File: src/rtl/uart_rx_cfg.sv
// Configurable-format UART receiver: elaboration-time frame format, run-time bit period,
// valid/ready output register with per-word parity/framing flags and overrun pulse.
module uart_rx_cfg #(
  parameter int DATA_BITS   = 8,
  parameter int PARITY_EN   = 0,
  parameter int PARITY_ODD  = 0,
  parameter int STOP_BITS   = 1,
  parameter int DIV_WIDTH   = 24,
  parameter int SYNC_STAGES = 2
) (
  input  logic                 uart_clock,
  input  logic                 uart_reset,
  input  logic                 uart_d_in,
  input  logic [DIV_WIDTH-1:0] baud_div,
  output logic [DATA_BITS-1:0] uart_d_out,
  output logic                 uart_valid,
  input  logic                 uart_ready,
  output logic                 parity_err,
  output logic                 frame_err,
  output logic                 overrun
);

  localparam int                   IDX_W   = $clog2(DATA_BITS + 1);
  localparam logic [DIV_WIDTH-1:0] DIV_MIN = DIV_WIDTH'(4);
  localparam logic [DIV_WIDTH-1:0] ONE     = DIV_WIDTH'(1);
  localparam logic                 PAR_ODD = (PARITY_ODD != 0);
  localparam logic [IDX_W-1:0]     LAST_DATA = IDX_W'(DATA_BITS - 1);
  localparam logic [IDX_W-1:0]     LAST_STOP = IDX_W'(STOP_BITS - 1);

  if (DATA_BITS < 5 || DATA_BITS > 9) begin : g_bad_data_bits
    $error("uart_rx_cfg: DATA_BITS must be 5..9");
  end
  if (STOP_BITS < 1 || STOP_BITS > 2) begin : g_bad_stop_bits
    $error("uart_rx_cfg: STOP_BITS must be 1 or 2");
  end
  if (SYNC_STAGES < 2) begin : g_bad_sync
    $error("uart_rx_cfg: SYNC_STAGES must be >= 2");
  end

  typedef enum logic [2:0] {
    S_IDLE,
    S_START,
    S_DATA,
    S_PARITY,
    S_STOP,
    S_DELIVER
  } state_t;

  state_t                 state_q,   state_d;
  logic [SYNC_STAGES-1:0] sync_q,    sync_d;
  logic                   rx_prev_q, rx_prev_d;
  logic [DIV_WIDTH-1:0]   cnt_q,     cnt_d;
  logic [DIV_WIDTH-1:0]   div_q,     div_d;
  logic [IDX_W-1:0]       idx_q,     idx_d;
  logic [DATA_BITS-1:0]   shift_q,   shift_d;
  logic                   perr_q,    perr_d;
  logic                   ferr_q,    ferr_d;
  logic [DATA_BITS-1:0]   dout_q,    dout_d;
  logic                   valid_q,   valid_d;
  logic                   pe_out_q,  pe_out_d;
  logic                   fe_out_q,  fe_out_d;
  logic                   ovr_q,     ovr_d;

  logic                   rx_s;
  logic                   cnt_done;
  logic [DIV_WIDTH-1:0]   div_eff;

  assign rx_s     = sync_q[SYNC_STAGES-1];
  assign cnt_done = (cnt_q == '0);
  assign div_eff  = (baud_div < DIV_MIN) ? DIV_MIN : baud_div;

  always_comb begin
    state_d   = state_q;
    sync_d    = {sync_q[SYNC_STAGES-2:0], uart_d_in};
    rx_prev_d = rx_s;
    cnt_d     = cnt_q;
    div_d     = div_q;
    idx_d     = idx_q;
    shift_d   = shift_q;
    perr_d    = perr_q;
    ferr_d    = ferr_q;
    dout_d    = dout_q;
    valid_d   = valid_q;
    pe_out_d  = pe_out_q;
    fe_out_d  = fe_out_q;
    ovr_d     = 1'b0;

    case (state_q)
      S_IDLE: begin
        // rx_prev_q must be high, so a line held low after a frame never re-triggers
        if (rx_prev_q && !rx_s) begin
          div_d   = div_eff;
          cnt_d   = (div_eff >> 1) - ONE;
          perr_d  = 1'b0;
          ferr_d  = 1'b0;
          state_d = S_START;
        end
      end

      S_START: begin
        if (!cnt_done) begin
          cnt_d = cnt_q - ONE;
        end else if (rx_s) begin
          state_d = S_IDLE;
        end else begin
          cnt_d   = div_q - ONE;
          idx_d   = '0;
          state_d = S_DATA;
        end
      end

      S_DATA: begin
        if (!cnt_done) begin
          cnt_d = cnt_q - ONE;
        end else begin
          // LSB-first right shift: after DATA_BITS samples the first bit sits at bit 0
          shift_d = {rx_s, shift_q[DATA_BITS-1:1]};
          cnt_d   = div_q - ONE;
          if (idx_q == LAST_DATA) begin
            idx_d   = '0;
            state_d = (PARITY_EN != 0) ? S_PARITY : S_STOP;
          end else begin
            idx_d = idx_q + IDX_W'(1);
          end
        end
      end

      S_PARITY: begin
        if (!cnt_done) begin
          cnt_d = cnt_q - ONE;
        end else begin
          perr_d  = ((^shift_q) ^ rx_s) != PAR_ODD;
          cnt_d   = div_q - ONE;
          idx_d   = '0;
          state_d = S_STOP;
        end
      end

      S_STOP: begin
        if (!cnt_done) begin
          cnt_d = cnt_q - ONE;
        end else begin
          if (!rx_s) begin
            ferr_d = 1'b1;
          end
          if (idx_q == LAST_STOP) begin
            state_d = S_DELIVER;
          end else begin
            idx_d = idx_q + IDX_W'(1);
            cnt_d = div_q - ONE;
          end
        end
      end

      S_DELIVER: begin
        state_d = S_IDLE;
      end

      default: begin
        state_d = S_IDLE;
      end
    endcase

    // Output register: a held, unaccepted word wins over a newly completed frame
    if (state_q == S_DELIVER) begin
      if (!valid_q || uart_ready) begin
        dout_d   = shift_q;
        pe_out_d = perr_q;
        fe_out_d = ferr_q;
        valid_d  = 1'b1;
      end else begin
        ovr_d = 1'b1;
      end
    end else if (valid_q && uart_ready) begin
      valid_d  = 1'b0;
      pe_out_d = 1'b0;
      fe_out_d = 1'b0;
    end
  end

  always_ff @(posedge uart_clock) begin
    if (uart_reset) begin
      state_q   <= S_IDLE;
      sync_q    <= '1;
      rx_prev_q <= 1'b1;
      cnt_q     <= '0;
      div_q     <= '0;
      idx_q     <= '0;
      shift_q   <= '0;
      perr_q    <= 1'b0;
      ferr_q    <= 1'b0;
      dout_q    <= '0;
      valid_q   <= 1'b0;
      pe_out_q  <= 1'b0;
      fe_out_q  <= 1'b0;
      ovr_q     <= 1'b0;
    end else begin
      state_q   <= state_d;
      sync_q    <= sync_d;
      rx_prev_q <= rx_prev_d;
      cnt_q     <= cnt_d;
      div_q     <= div_d;
      idx_q     <= idx_d;
      shift_q   <= shift_d;
      perr_q    <= perr_d;
      ferr_q    <= ferr_d;
      dout_q    <= dout_d;
      valid_q   <= valid_d;
      pe_out_q  <= pe_out_d;
      fe_out_q  <= fe_out_d;
      ovr_q     <= ovr_d;
    end
  end

  assign uart_d_out = dout_q;
  assign uart_valid = valid_q;
  assign parity_err = pe_out_q;
  assign frame_err  = fe_out_q;
  assign overrun    = ovr_q;

endmodule

File: config.mk
export PLATFORM = ihp-sg13g2
export DESIGN_NAME = uart_rx_cfg
export DESIGN_NICKNAME = d
export VERILOG_FILES = /design/src/rtl/uart_rx_cfg.sv
export SDC_FILE = /design/constraint.sdc
export NUM_CORES = 1
export LEC_CHECK = 0
export BUFFER_PORTS_ARGS = -buffer_cell sg13g2_buf_2
export CORE_MARGIN = 22
export CORE_UTILIZATION = 41
export CTS_CLUSTER_DIAMETER = 150
export DETAILED_ROUTE_END_ITERATION = 10
export PLACE_DENSITY = 0.69
export SETUP_SLACK_MARGIN = 0.2
export SLEW_MARGIN = 5
export SYNTH_ARGS = -nofsm -noshare
export SYNTH_HDL_FRONTEND = slang
export SYNTH_SLANG_ARGS = --single-unit
File: constraint.sdc
create_clock -name uart_clock -period 2.4 [get_ports uart_clock]
set_input_delay 0.48 -clock uart_clock [delete_from_list [all_inputs] [get_ports uart_clock]]
set_output_delay 0.48 -clock uart_clock [all_outputs]
set_load 0.02 [all_outputs]
File: ihp-sg13g2_excerpts/config.mk
# From ihp-sg13g2/config.mk (excerpt)
# The design's config.mk overrides what is set with ?=.
export DONT_USE_CELLS += \
sg13g2_lgcp_1 \
sg13g2_sighold \
sg13g2_slgcp_1 \
sg13g2_dfrbp_2
export CORE_MARGIN ?= 17.5
export PLACE_DENSITY ?= 0.65
export MIN_ROUTING_LAYER    ?= Metal2
export MAX_ROUTING_LAYER    ?= Metal5
File: ihp-sg13g2_excerpts/tech.lef
# From ihp-sg13g2/lef/sg13g2_tech.lef (excerpt)
LAYER Metal2
  TYPE ROUTING ;
  DIRECTION VERTICAL ;
  PITCH 0.48 ;
  WIDTH 0.20 ;
END Metal2
LAYER Metal3
  TYPE ROUTING ;
  DIRECTION HORIZONTAL ;
  PITCH 0.42 ;
  WIDTH 0.20 ;
END Metal3
LAYER Metal4
  TYPE ROUTING ;
  DIRECTION VERTICAL ;
  PITCH 0.48 ;
  WIDTH 0.20 ;
END Metal4
LAYER Metal5
  TYPE ROUTING ;
  DIRECTION HORIZONTAL ;
  PITCH 0.42 ;
  WIDTH 0.20 ;
END Metal5
# From ihp-sg13g2/lef/sg13g2_stdcell.lef (excerpt)
SITE CoreSite
  CLASS CORE ;
  SIZE 0.48 BY 3.78 ;
END CoreSite
File: ihp-sg13g2_excerpts/setRC.tcl
# From ihp-sg13g2/setRC.tcl (excerpt)
# Resistance in kohm and capacitance in pF, per um of wire. Final timing uses extracted values instead.
set_layer_rc -layer Metal2 -resistance 2.53519E-03 -capacitance 1.69121E-04
set_layer_rc -layer Metal3 -resistance 1.54329E-03 -capacitance 1.82832E-04
set_layer_rc -layer Metal4 -resistance 6.31424E-04 -capacitance 1.66454E-04
set_layer_rc -layer Metal5 -resistance 6.84051E-04 -capacitance 8.57431E-05
set_wire_rc -signal -resistance 2.07259E-03 -capacitance 1.73072E-04
set_wire_rc -clock -resistance 2.48603E-03 -capacitance 1.44812E-04
File: ihp-sg13g2_excerpts/cells.lib
/* An excerpt, not the whole library; the values are those that the flow read. It holds, for a
   selection of cell families, the type with the most instances after synthesis (run 1). It also
   covers part of the worst setup path after synthesis (run 1). Delay tables are given for some arcs
   of that path. Of an arc's conditions, only those that set its delay on the path are kept. Further
   tables are examples, with their first few index points only. Other cells, attributes and tables
   are omitted. */
/* ihp-sg13g2/lib/sg13g2_stdcell_typ_1p20V_25C.lib */
library (sg13g2_stdcell_typ_1p20V_25C) {
  delay_model : table_lookup;
  capacitive_load_unit (1,pf);
  leakage_power_unit : "1pW";
  time_unit : "1ns";
  voltage_unit : "1V";
  nom_temperature : 25;
  nom_voltage : 1.2;
  operating_conditions (sg13g2_stdcell_typ_1p20V_25C) {
    process : 1;
    temperature : 25;
    voltage : 1.2;
  }
  lu_table_template (TIMING_DELAY_7x7ds1) {
    variable_1 : input_net_transition;
    variable_2 : total_output_net_capacitance;
  }
  power_lut_template (passive_POWER_7x1ds1) {
    variable_1 : input_transition_time;
  }
  cell (sg13g2_a21oi_1) {
    area : 9.072;
    cell_leakage_power : 114.477;
    pin (Y) {
      direction : "output";
      function : "!((A1*A2)+B1)";
    }
    pin (A1) {
      direction : "input";
      capacitance : 0.00301392;
    }
    pin (A2) {
      direction : "input";
      capacitance : 0.00304949;
    }
    pin (B1) {
      direction : "input";
      capacitance : 0.00287829;
    }
  }
  cell (sg13g2_a22oi_1) {
    area : 10.8486;
    pin (Y) {
      direction : "output";
      function : "!((A1*A2)+(B1*B2))";
      timing () {
        related_pin : "A2";
        timing_sense : negative_unate;
        timing_type : combinational;
        when : "(A1 * B1)";
        cell_rise (TIMING_DELAY_7x7ds1) {
          index_1 ("0.0186, 0.0966, 0.174, 0.3294, 0.6408, 1.263, 2.5074");
          index_2 ("0.001, 0.0234, 0.039, 0.0648, 0.108, 0.18, 0.3");
          values ( \
            "0.0613914, 0.19217, 0.281642, 0.430346, 0.678371, 1.09188, 1.78201", \
            "0.0914372, 0.225951, 0.315976, 0.46448, 0.713476, 1.12657, 1.81727", \
            "0.110246, 0.254308, 0.345001, 0.493732, 0.742196, 1.15669, 1.84546", \
            "0.135567, 0.304329, 0.400462, 0.552075, 0.801306, 1.21529, 1.90483", \
            "0.166234, 0.383976, 0.495571, 0.660718, 0.918833, 1.33579, 2.02576", \
            "0.19977, 0.497113, 0.636707, 0.833165, 1.12242, 1.56313, 2.26241", \
            "0.24372, 0.647254, 0.836079, 1.09066, 1.4424, 1.95054, 2.70573" \
          );
        }
      }
    }
    pin (A1) {
      direction : "input";
      capacitance : 0.00310361;
    }
    pin (A2) {
      direction : "input";
      capacitance : 0.00309569;
    }
    pin (B1) {
      direction : "input";
      capacitance : 0.00303787;
    }
    pin (B2) {
      direction : "input";
      capacitance : 0.00301539;
    }
  }
  cell (sg13g2_dfrbpq_1) {
    area : 48.9888;
    cell_leakage_power : 510.516;
    pin (Q) {
      direction : "output";
      function : "IQ";
    }
    pin (CLK) {
      direction : "input";
      capacitance : 0.00276968;
      internal_power () {
        rise_power (passive_POWER_7x1ds1) {
          index_1 ("0.0186, 0.0966");
          values ( \
            "0.0110468, 0.0106605" \
          );
        }
      }
    }
    pin (D) {
      direction : "input";
      capacitance : 0.00141962;
    }
    pin (RESET_B) {
      direction : "input";
      capacitance : 0.00508666;
    }
    ff (IQ,IQN) {
      clear : "RESET_B'";
      clocked_on : "CLK";
      next_state : "D";
    }
  }
  cell (sg13g2_nand2_1) {
    area : 7.2576;
    cell_leakage_power : 81.2456;
    pin (Y) {
      direction : "output";
      function : "!(A*B)";
    }
    pin (A) {
      direction : "input";
      capacitance : 0.00288593;
    }
    pin (B) {
      direction : "input";
      capacitance : 0.00297812;
    }
  }
  cell (sg13g2_nand4_1) {
    area : 10.8864;
    pin (Y) {
      direction : "output";
      function : "!(A*B*C*D)";
      timing () {
        related_pin : "B";
        timing_sense : negative_unate;
        timing_type : combinational;
        cell_fall (TIMING_DELAY_7x7ds1) {
          index_1 ("0.0186, 0.0966, 0.174, 0.3294, 0.6408, 1.263, 2.5074");
          index_2 ("0.001, 0.0234, 0.039, 0.0648, 0.108, 0.18, 0.3");
          values ( \
            "0.0712232, 0.249198, 0.371532, 0.573904, 0.912287, 1.4768, 2.41725", \
            "0.0971045, 0.281225, 0.404159, 0.607289, 0.945852, 1.51009, 2.45048", \
            "0.115536, 0.311595, 0.435433, 0.638403, 0.97753, 1.54208, 2.48256", \
            "0.142168, 0.366828, 0.495835, 0.701153, 1.0408, 1.60588, 2.54714", \
            "0.179651, 0.458491, 0.602686, 0.821321, 1.16821, 1.73442, 2.67545", \
            "0.235331, 0.597597, 0.774187, 1.02576, 1.4034, 1.98936, 2.93715", \
            "0.322433, 0.80121, 1.02814, 1.34115, 1.78887, 2.44142, 3.4374" \
          );
        }
      }
    }
    pin (A) {
      direction : "input";
      capacitance : 0.00287103;
    }
    pin (B) {
      direction : "input";
      capacitance : 0.00301034;
    }
    pin (C) {
      direction : "input";
      capacitance : 0.00302907;
    }
    pin (D) {
      direction : "input";
      capacitance : 0.00299934;
    }
  }
}
* Yosys cells after proc, flatten, opt, wreduce, memory -nomap -nowiden *
Cells that the tools add are included.

storage, ports and cells
  register bits = 80
  input port bits = 28
  output and inout port bits = 12
  logic and storage cells = 104

cells by class
  add/sub/neg operators = 4
  $lt $le $gt $ge = 1
  equality and inequality tests = 19
  muxes and demuxes = 39
  bitwise operators = 2
  reduce and logical (&&, ||, !) cells = 25

operators with widths
  cell                                                  count
  two-way mux 24 bit                                    7
  case mux 24 bit (4 select lines)                      1
  subtractor 24 x 1 -> 24 bit (second input constant)   2
  two-way mux 4 bit                                     7
  zero test 24 bit                                      1
  < comparator 24 x 3 -> 1 bit (second input constant)  1
  subtractor 23 x 1 -> 24 bit (second input constant)   1
  two-way mux 3 bit                                     7
  != test 2 bit (second input constant)                 10
  case mux 4 bit (4 select lines)                       1
  case mux 3 bit (5 select lines)                       1
  AND reduction 7 bit                                   2
  two-way mux 1 bit                                     12
  AND reduction 2 bit                                   4
  AND reduction 4 bit                                   2
  nonzero test 4 bit                                    2
  XOR reduction 8 bit                                   1
  equality test 3 x 2 -> 1 bit (second input constant)  2
  equality test 3 bit (second input constant)           2
  != test 3 bit (second input constant)                 2
  nonzero test 2 bit                                    3
  adder 4 x 1 -> 4 bit (second input constant)          1
  equality test 4 x 3 -> 1 bit (second input constant)  1
  zero test 4 bit                                       1
  12 further kinds                                      16

* Longest topological paths before layout *
Gate-level depths: netlist (run 1).

  word-level depth = 5
  depth in mapped cells = 12
  mapped depth without buffers = 8

* Worst setup path before layout (run 1) *
Ideal clock, no wire load.

  path type = input port to flip-flop
  start point = in baud_div[23]
  end point = reg cnt_q[17]
  setup time = 0.124 ns
  data arrival time = 1.709 ns
  data required time = 2.276 ns
  setup slack = 0.568 ns
  stages = 10
  buffers on the path = 2
  cell sequence = nor4_1 > and4_1 > a22oi_1 > a22oi_1 > buf_2 > nand4_1 > buf_4 > or4_1 > xnor2_1 > a21oi_1

between the ends
  cells in the longest elaborated chain, start to end = 5

RTL lines
  item                              line  RTL
  start: declaration                14    input logic [DIV_WIDTH-1:0] baud_div,
  < comparator 24 x 3 -> 1 bit      70    assign div_eff = (baud_div < DIV_MIN) ? DIV_MIN : baud_div;
  two-way mux 24 bit                70
  subtractor 23 x 1 -> 24 bit       93    cnt_d = (div_eff >> 1) - ONE;
  two-way mux 24 bit                91    if (rx_prev_q && !rx_s) begin
  case mux 24 bit (4 select lines)  88    case (state_q)
  end signal: assignment            201   cnt_q <= cnt_d;
  end: declaration                  52    logic [DIV_WIDTH-1:0] cnt_q, cnt_d;

No other way between the ends. The select of a mux whose other input is x is not followed.
A chain may end at the register's enable or synchronous reset.

* Worst setup path in the final report (run 1) *
  start point = reg cnt_q[11]
  end point = reg cnt_q[23]

between the ends
  cells in the longest elaborated chain, start to end = 3
  elaborated cells between the ends (all ways) = 9
  those cells by class = add/sub: 1; eq/ne: 2; mux: 4; reduce/logical: 2

RTL lines
  item                                                                     line  RTL
  subtractor 24 x 1 -> 24 bit or zero test 24 bit (tied branches)          --
  two-way mux 24 bit (tied with other cells)                               101   if (!cnt_done) begin
  case mux 24 bit (4 select lines) or AND reduction 4 bit (tied branches)  --

Parallel ways exist; a longest one is shown, timed or not.

* Use of the excerpt's cells after synthesis (run 1) *
instances and area
  cell              count  area of all instances (um2)
  nand2_1           109    791.1
  a21oi_1           86     780.2
  dfrbpq_1          80     3919.1
  nand4_1           11     119.8
  a22oi_1           7      75.9
  other types (30)  304    3220.6
  all cells         597    8906.6

* Worst setup path after synthesis (run 1), arc by arc *
Ideal clock, no wire load.

launch
  path type = input port to flip-flop
  arrival at the input port = 0.4800 ns

arcs
  cell     pins     transitions   input transition (ns)  load capacitance (pF)  cell delay (ns)
  nor4_1   A -> Y   fall -> rise  0.0000                 0.0057                 0.1654
  and4_1   C -> X   rise -> rise  0.1559                 0.0032                 0.1887
  a22oi_1  B1 -> Y  rise -> fall  0.0415                 0.0084                 0.0789
  a22oi_1  A2 -> Y  fall -> rise  0.0753                 0.0027                 0.0931
  buf_2    A -> X   rise -> rise  0.0680                 0.0199                 0.1091
  nand4_1  B -> Y   rise -> fall  0.0532                 0.0036                 0.1032
  buf_4    A -> X   fall -> fall  0.1056                 0.0344                 0.1263
  or4_1    B -> X   fall -> fall  0.0431                 0.0051                 0.2054
  xnor2_1  B -> Y   fall -> fall  0.0487                 0.0030                 0.0926
  a21oi_1  A2 -> Y  fall -> rise  0.0420                 0.0014                 0.0658

at the end point
  data arrival time = 1.7086 ns
  data required time = 2.2763 ns
  setup slack = 0.5677 ns

==> summary.txt, run 1 <==
Final net count: 774
CP Cell Sequence: nor4_1, nand4_1, buf_4, buf_1, o21ai_1, a22oi_1, nand4_1, buf_1, nor4_2, or3_1, a21oi_1
Worst vdd ir: 4.87 mV
Clock buffer depth: 2
Area occupied by multi-input gates: 4410 um^2
Clock skew: 0.0169 ns
Share of cells above drive strength 1: 0.0941
CP bufs+invs: 3
Vias per cell: 5.95
CTS tree: done
Crit path DAT: 2.18 ns
Hold path depth: 1
Antenna violations before repair: 0
Fin crit period: 2.01 ns
Setup violators final: 0
Synth Area per Inst: 14.9 um^2
Routed via count: 4426
Synth cell types: 35
Num CTS Buffers: 17
Htree depth: 4
Slowest stage cell, crit path: nor4_1
Initial Util: 0.422
Reg area: 3920 um^2
Final hold vios: 0
Worst setup path start: cnt_q[11]$_SDFFE_PP0P_
Period utilization: 0.836
CP Capture Type: flip-flop
CP peak stage delay: 0.31 ns
Routability congestion estimate: 0.507
Congestion Overflow GR: 0
Mapped Cells: 597
Core area: 21100 um^2
Worst R2R Start: cnt_q[11]$_SDFFE_PP0P_
Fin cells: 744
WP depth: 11
Final Slew Violations: 0
RSZ-0062 raised after global routing: false
R2R depth: 11
Detailed Place HPWL: 14100 um
WL per Instance: 23.8 um
Pwr dens: 348 nW/um^2
Max-fanout violation count: 1
First-pass GRT wire length: 28100 um
Total of max-cap violations: 0
Worst-Margin Slew: 0.650 ns
Hold Buf Count CTS: 0
Final setup TNS: 0 ns
Pwr Total: 3.64 mW
N_diodes: 0
Sequential area share after synthesis: 0.440
Worst setup SP type: flip-flop
Fill count: 1267
#FFs+latches synth: 80
Final hold slack: 0.282 ns
CP top delay family: simple AND/OR/NAND/NOR gates
Post-route DRC violation count: 0
Gr usage total: 0.0667
WP data required: 2.58 ns
Post-Route WL: 17700 um
Top cell type's share of synthesized area: 0.440
Pre-antenna DRT Iters: 4
# rows: 38
Setup ws final: 0.393 ns
DRT iter0 DRCs: 250
Worst slack at placement: 0.193 ns
Num Clock Sinks: 80
Post-synth top area cell: dfrbpq_1
Vias in the first global route: 4353
CTS-repair resized insts: 0
Status: complete, but fails checks
Failing checks: fanout limit
Hold WC Path Type: reg2reg
Clock Pin Slew Worst Setup and Hold Paths: 0.03 ns
Clock Latency Late Sink: 0.30 ns
CTS Root Cell: buf_8
IO Count: 40
Area growth, synth to finish: 17.5%
Routed Antenna Nets: 0
Max frequency: 498 MHz
Die Y: 191 um
Worst slew margin: 0.741
Pin count of the biggest net entering global routing: 17
CP Class: reg2reg
Die footprint: 36600 um^2
Pleak: 708 nW
Mapped cell area: 8910 um^2
Top post-synthesis cells by area: dfrbpq_1, nand2_1, a21oi_1
TAP cells: 0
Port bufs: 39
Synthesis Warnings: 1
Hold path startpoint: sync_q[0]$_SDFF_PP1_
Dpl cells: 722
Worst-path maximum fanout: 7
Die width: 191 um
## synth_stat cells
cell type and instances:
nand2_1 109, a21oi_1 86, dfrbpq_1 80, o21ai_1 58
nor2_1 37, buf_1 22, nor3_1 18, nand2b_1 15
nor4_1 15, nand3_1 12, xnor2_1 12, nand4_1 11
and2_1 10, mux2_1 10, or3_1 10, inv_1 9
or2_1 9, buf_2 8, xor2_1 8, a21o_1 7
a22oi_1 7, nor2b_1 7, buf_8 6, buf_4 4
nand3b_1 4, nor3_2 4, a221oi_1 3, nor4_2 3
or4_1 3, and3_1 2, buf_16 2, nand2_2 2
nor2_2 2, and4_1 1, tiehi 1
## cell usage in the layout (no fill, tap or decap), types with 2 or more instances in the layout
cell type and n:
nor3_2 4, nand2b_1 15, buf_1 51, a21o_1 7, nor3_1 18, a21oi_1 86, xor2_1 8, nand2_1 109
nor2_1 37, nand3b_1 4, buf_16 16, nor2_2 2, mux2_1 10, and2_1 10, inv_1 9, a22oi_1 7
nand4_1 11, a221oi_1 3, buf_2 41, nor2b_1 7, or4_1 3, tiehi 80, nor4_1 15, nor4_2 3
or2_1 9, dfrbpq_1 80, nand3_1 12, nand2_2 2, or3_1 10, and3_1 2, xnor2_1 12, o21ai_1 58
## worst paths after layout
path | endpoint | slack (ns)
max | cnt_q[23]$_SDFFE_PP0P_ | 0.39
min | sync_q[1]$_SDFF_PP1_ | 0.28
max reg2reg | cnt_q[23]$_SDFFE_PP0P_ | 0.39
min reg2reg | sync_q[1]$_SDFF_PP1_ | 0.28
## registers in the layout, summed over array words and instances, names as in the netlist
register,count
perr_q,1
overrun,1
frame_err,1
cnt_q,24
idx_q,4
sync_q,2
ferr_q,1
rx_prev_q,1
div_q,24
shift_q,8
state_q,3
parity_err,1
uart_d_out,8
uart_valid,1
## timing repair
item	4_1_cts	5_1_grt
setup endpoints to repair	0	16
hold endpoints to repair	0	0
setup buffers	0	5
## layer usage
layer   GRT usage  up-vias  routed length [um]  part of all wire
Metal1          -     2350                   -                 -
Metal2      0.163     1959                9060              0.51
Metal3      0.109      117                7960              0.45
Metal4    0.00147        0                 678             0.038
Metal5          0        -                   0                 0
## where the power goes
group	switching [mW]	internal [mW]
Clock	0.422	0.996
Combinational	0.200	0.115
Sequential	0.0387	1.87
Total	0.660	2.98
## kinds of logic after synthesis
logic type | count (synthesis) | synth area share
AND/OR/NAND/NOR | 274 | 0.272
AO/OA/AOI/OAI | 161 | 0.170
flip-flops | 80 | 0.440
buffers and inverters | 51 | 0.0642
XOR/XNOR | 20 | 0.0326
multiplexers | 10 | 0.0204
other | 1 | 0.000815
## per-stage QoR
step	cell area [um^2]	util
floorplan	9480	-
global placement	9670	0.458
detailed placement	9670	0.458
CTS	10400	0.494
global route	10500	0.496
finish	10500	0.496
## area by class of cell
type,instances,share of cell area
Multi-Input combinational cell,465,0.421
Sequential cell,80,0.375
Timing Repair Buffer,93,0.0723
Clock buffer,17,0.0716
Tie cell,80,0.0555
Inverter,9,0.00468
(Power assumes the default switching activity.)
==> inputs of run 2 (changes only) <==
Clock period 2.4 ns to 1.9 ns, I/O delays scaled along.
==> run 2 against run 1 <==
The run still ends with fanout limit unresolved. Largest cell class unchanged. Hold slack lost 0.026 ns. Clock skew is 0.012 ns lower. Highest routed layer unchanged. Clock power increased by 27%.
==> summary.txt, run 2 (synthesis gave the netlist of run 1 again) <==
Detailed Place HPWL: 14900 um
Routed Antenna Nets: 0
Period utilization: 0.904
TAP cells: 0
CP peak stage delay: 0.21 ns
Vias in the first global route: 4709
Worst-Margin Slew: 0.510 ns
Hold path startpoint: uart_d_in
Congestion Overflow GR: 0
First-pass GRT wire length: 29600 um
Antenna violations before repair: 0
# rows: 38
Worst setup SP type: flip-flop
Routed via count: 4886
Max-fanout violation count: 1
Die Y: 191 um
Area growth, synth to finish: 26.7%
Num CTS Buffers: 17
Setup violators final: 0
Final hold slack: 0.257 ns
Clock Pin Slew Worst Setup and Hold Paths: 0.03 ns
Most frequent cells in the layout: nand2_1, buf_1, a21oi_1, tiehi, dfrbpq_1
Routed wl Metal3: 8180 um
Setup ws final: 0.183 ns
Commonest non-fill, non-tap cell in the layout: nand2_1
CP most frequent cell: buf_1
WP data required: 2.07 ns
Num Clock Sinks: 80
Htree depth: 4
Fin crit period: 1.72 ns
Die width: 191 um
CP Cell Sequence: nor3_1, buf_1, nand4_1, o21ai_1, buf_1, buf_1, buf_1, buf_1, buf_1, nand4_1, nand2b_1, and2_1, a21oi_2, nor2_1
Slowest stage cell, crit path: dfrbpq_1
Hold path depth: 2
Worst-path maximum fanout: 5
Top flop regs: cnt_q: 24 flops, div_q: 24 flops
Total of max-cap violations: 0
CP bufs+invs: 6
Clock buffer depth: 2
Worst slew margin: 0.797
Post-route DRC violation count: 0
Share of cells above drive strength 1: 0.160
Worst R2R Start: cnt_q[14]$_SDFFE_PP0P_
Worst slack at placement: -0.0614 ns
Final Slew Violations: 0
WHS Endpoint: sync_q[0]$_SDFF_PP1_
Metal4 wire len: 1080 um
Clock skew: 0.00455 ns
R2R Path End: cnt_q[1]$_SDFFE_PP0P_
Die footprint: 36600 um^2
Crit path DAT: 1.89 ns
CTS tree: done
Final hold vios: 0
CTS Root Cell: buf_8
Status: complete, but fails checks
Pin count of the biggest net entering global routing: 17
Pleak: 670 nW
Post-Route WL: 19300 um
Final net count: 838
Routability congestion estimate: 0.503
RSZ-0062 raised after global routing: true
Hold WC Path Type: in2reg
IO Count: 40
Max frequency: 582 MHz
Worst vdd ir: 8.36 mV
Initial Util: 0.422
CP Capture Type: flip-flop
N_diodes: 0
Port bufs: 39
Pwr dens: 417 nW/um^2
Pre-antenna DRT Iters: 5
DRT iter0 DRCs: 391
Metal2 Routed Length: 10100 um
Core area: 21100 um^2
WL per Instance: 23.9 um
Failing checks: fanout limit
Gr usage total: 0.0701
Clock Latency Late Sink: 0.30 ns
CP top delay family: simple AND/OR/NAND/NOR gates
Reg2Reg Setup Slack: 0.18 ns
CP Class: reg2reg
Vias per cell: 6.05
R2R depth: 14
-- run 2: cell type report --
class	count	area, um^2
tie	80	581
fill	1219	9810
sequential	80	3930
inverter	9	49.0
clock buffer	17	749
multi-input combinational	465	4570
timing repair buffer	157	1410
-- run 2: worst max-delay path by stage --
stage                     cells past startpoint                    start  slack, ns                      to
after detailed placement                     12              baud_div[9]      -0.06  cnt_q[22]$_SDFFE_PP0P_
after global placement                       12              baud_div[9]     -0.002  cnt_q[23]$_SDFFE_PP0P_
after floorplan                              10              baud_div[9]       0.21  cnt_q[17]$_SDFFE_PP0P_
after global routing                         14    cnt_q[4]$_SDFFE_PP0P_        0.1   cnt_q[1]$_SDFFE_PP0P_
final                                        14   cnt_q[14]$_SDFFE_PP0P_       0.18   cnt_q[1]$_SDFFE_PP0P_
after CTS                                    12  state_q[1]$_SDFFE_PP0P_       0.17  cnt_q[22]$_SDFFE_PP0P_
-- run 2: worst register-to-register path, delay by kind of cell (launching register included) --
| family | cells | stage delay (ns) |
|---|---|---|
| simple gates | 6 | 0.66 |
| buf+inv | 6 | 0.52 |
| flops | 1 | 0.21 |
| compound gates | 2 | 0.21 |
-- run 2: per-layer routing --
| layer | GRT usage | vias up | share of wire |
|---|---|---|---|
| Metal2 | 0.181 | 2217 | 0.52 |
| Metal3 | 0.108 | 192 | 0.42 |
| Metal4 | 0.000368 | 0 | 0.056 |
| Metal1 | - | 2477 | - |
| Metal5 | 0 | - | 0 |
-- run 2: stage by stage --
step / instances / total power [mW] / TNS (ns) / util / area [um^2]
after floorplan: 676 / 2.70 / 0 / - / 9500
after global placement: 752 / 2.83 / -0.00175 / 0.473 / 9980
after detailed placement: 752 / 2.83 / -0.132 / 0.473 / 9980
after CTS: 781 / 4.67 / 0 / 0.517 / 10900
after global routing: 808 / 4.84 / 0 / 0.535 / 11300
final: 808 / 4.71 / 0 / 0.535 / 11300
-- run 2: what timing repair did --
action                                  in CTS  in global routing
setup buffers                               12                 27
cloned                                       0                  0
hold buffers                                 0                  0
pin swaps                                   10                 41
endpoints found under the setup margin      35                 39
gates resized for setup                     13                 39
-- run 2: where the power goes --
group | switching, mW | internal [mW] | total, mW
sequential | 0.0453 | 2.36 | 2.41
clock | 0.538 | 1.26 | 1.80
combinational | 0.295 | 0.211 | 0.506
==> inputs of run 3 (changes only) <==
Settings changed: CORE_MARGIN 22 to 20, CORE_UTILIZATION 41 to 25, PLACE_DENSITY 0.69 to 0.5.
==> run 3 against run 2 <==
The run still ends with fanout limit unresolved. Core utilization shrank 21 points. Sequential share of layout area down 0.050 points. Total power grew 0.91%. Die area is 43% higher. Worst setup slack gained 0.021 ns. Via count fell by 5.3%. Clock power grew 2%. First-iteration DRC count shrank 59%. Clock skew shrank 0.0020 ns. Critical endpoint is now cnt_q[13]$_SDFFE_PP0P_. Largest power group unchanged. Highest routed layer is now Metal5.
==> summary.txt, run 3 (synthesis gave the netlist of run 1 again) <==
Gr usage total: 0.0522
Hold WC Path Type: in2reg
Pwr dens: 421 nW/um^2
Worst vdd ir: 6.73 mV
Clock skew: 0.00256 ns
N_diodes: 0
Clock buffer depth: 2
Most frequent cells in the layout: nand2_1, a21oi_1, tiehi
Setup violators final: 0
Pwr Total: 4.75 mW
Fill count: 2367
Die footprint: 52300 um^2
Final Core Density: 0.324
Period utilization: 0.893
Clock Latency Late Sink: 0.30 ns
Routed via count: 4628
Final Slew Violations: 0
Max frequency: 590 MHz
Final net count: 837
Commonest non-fill, non-tap cell in the layout: nand2_1
Area growth, synth to finish: 26.9%
Pleak: 1510 nW
Worst slew margin: 0.855
CP Class: reg2reg
Vias in the first global route: 4699
TAP cells: 0
WP data required: 2.07 ns
Worst-Margin Slew: 0.364 ns
Worst setup SP type: flip-flop
CTS Root Cell: buf_8
Worst slack at placement: -0.0585 ns
Post-Route WL: 20000 um
IO Count: 40
Die Y: 229 um
Antenna violations before repair: 0
Clock Pin Slew Worst Setup and Hold Paths: 0.03 ns
Routed Antenna Nets: 0
Core area: 34900 um^2
Finished Cell Area: 11300 um^2
Fin crit period: 1.70 ns
Initial Util: 0.256
Worst-path maximum fanout: 5
Die width: 229 um
Congestion Overflow GR: 0
DRT iter0 DRCs: 161
Routability congestion estimate: 0.486
Total of max-cap violations: 0
Pin count of the biggest net entering global routing: 17
Share of cells above drive strength 1: 0.172
Post-route DRC violation count: 0
Max-fanout violation count: 1
Hold Buf Count CTS: 0
Vias per cell: 5.73
Top flop regs: cnt_q: 24 flops, div_q: 24 flops
WL per Instance: 24.8 um
Port bufs: 39
CTS tree: done
Setup ws final: 0.204 ns
Num CTS Buffers: 17
Num Clock Sinks: 80
First-pass GRT wire length: 30900 um
Status: complete, but fails checks
CP Capture Type: flip-flop
# rows: 49
Failing checks: fanout limit
Htree depth: 4
RSZ-0062 raised after global routing: true
Total placed instance area: 10100 um^2
Pre-antenna DRT Iters: 4
Final hold vios: 0
Detailed Place HPWL: 15500 um
Crit path DAT: 1.87 ns
run 3: changes by cell type in the layout (fill, tap and decap cells not counted), moves of 2 or more:
cell,before,now
buf_1,87,74
buf_2,56,65
a21oi_1,80,82
a21oi_2,6,4
buf_4,7,9
run 3: routing by layer:
metal | wire length [um] | GRT usage | vias up
Metal3 | 9260 | 0.0885 | 77
Metal4 | 435 | 0 | 2
Metal2 | 10300 | 0.124 | 2067
Metal5 | 9 | 0 | -
Metal1 | - | - | 2482
run 3: repair_timing:
item / in CTS / in global routing
endpoints found under the setup margin: 39 / 34
resized for setup: 13 / 41
setup buffers: 10 / 16
endpoints found under the hold margin: 0 / 0
pin swaps: 9 / 40
run 3: layout make-up:
class	instances	area, um^2	area share
Clock buffer	17	749	0.0663
Timing Repair Buffer	156	1450	0.128
Multi-Input combinational cell	465	4540	0.402
Tie cell	80	581	0.0514
Sequential cell	80	3930	0.348
Inverter	9	50.8	0.00450
run 3: worst paths after layout:
check | start | depth (start not counted) | slack (ns) | endpoint
max | cnt_q[13]$_SDFFE_PP0P_ | 11 | 0.20 | cnt_q[13]$_SDFFE_PP0P_
min | uart_d_in | 2 | 0.25 | sync_q[0]$_SDFF_PP1_
max reg2reg | cnt_q[13]$_SDFFE_PP0P_ | 11 | 0.20 | cnt_q[13]$_SDFFE_PP0P_
min reg2reg | sync_q[0]$_SDFF_PP1_ | 1 | 0.29 | sync_q[1]$_SDFF_PP1_
run 3: per-stage QoR:
step                      std cells  setup TNS, ns  hold slack, ns
after floorplan                 676              0           0.266
after global routing            807              0           0.228
after CTS                       791              0           0.229
after detailed placement        764         -0.415           0.276
after global placement          764         -0.502           0.274
final                           807              0           0.250
run 3: critical path, stage by stage, from the launching register on:
cell and delay [ns]:
dfrbpq_2 0.19, nor4_2 0.24, nand4_1 0.17, buf_4 0.13, o21ai_1 0.15, a22oi_1 0.14, buf_2 0.12, nand3_1 0.09
buf_1 0.10, nor3_2 0.04, xor2_1 0.11, o21ai_1 0.09
run 3: where the power goes:
part | total [mW] | internal, mW | switching, mW
registers | 2.41 | 2.36 | 0.0436
clock network | 1.84 | 1.26 | 0.575
logic | 0.512 | 0.220 | 0.291
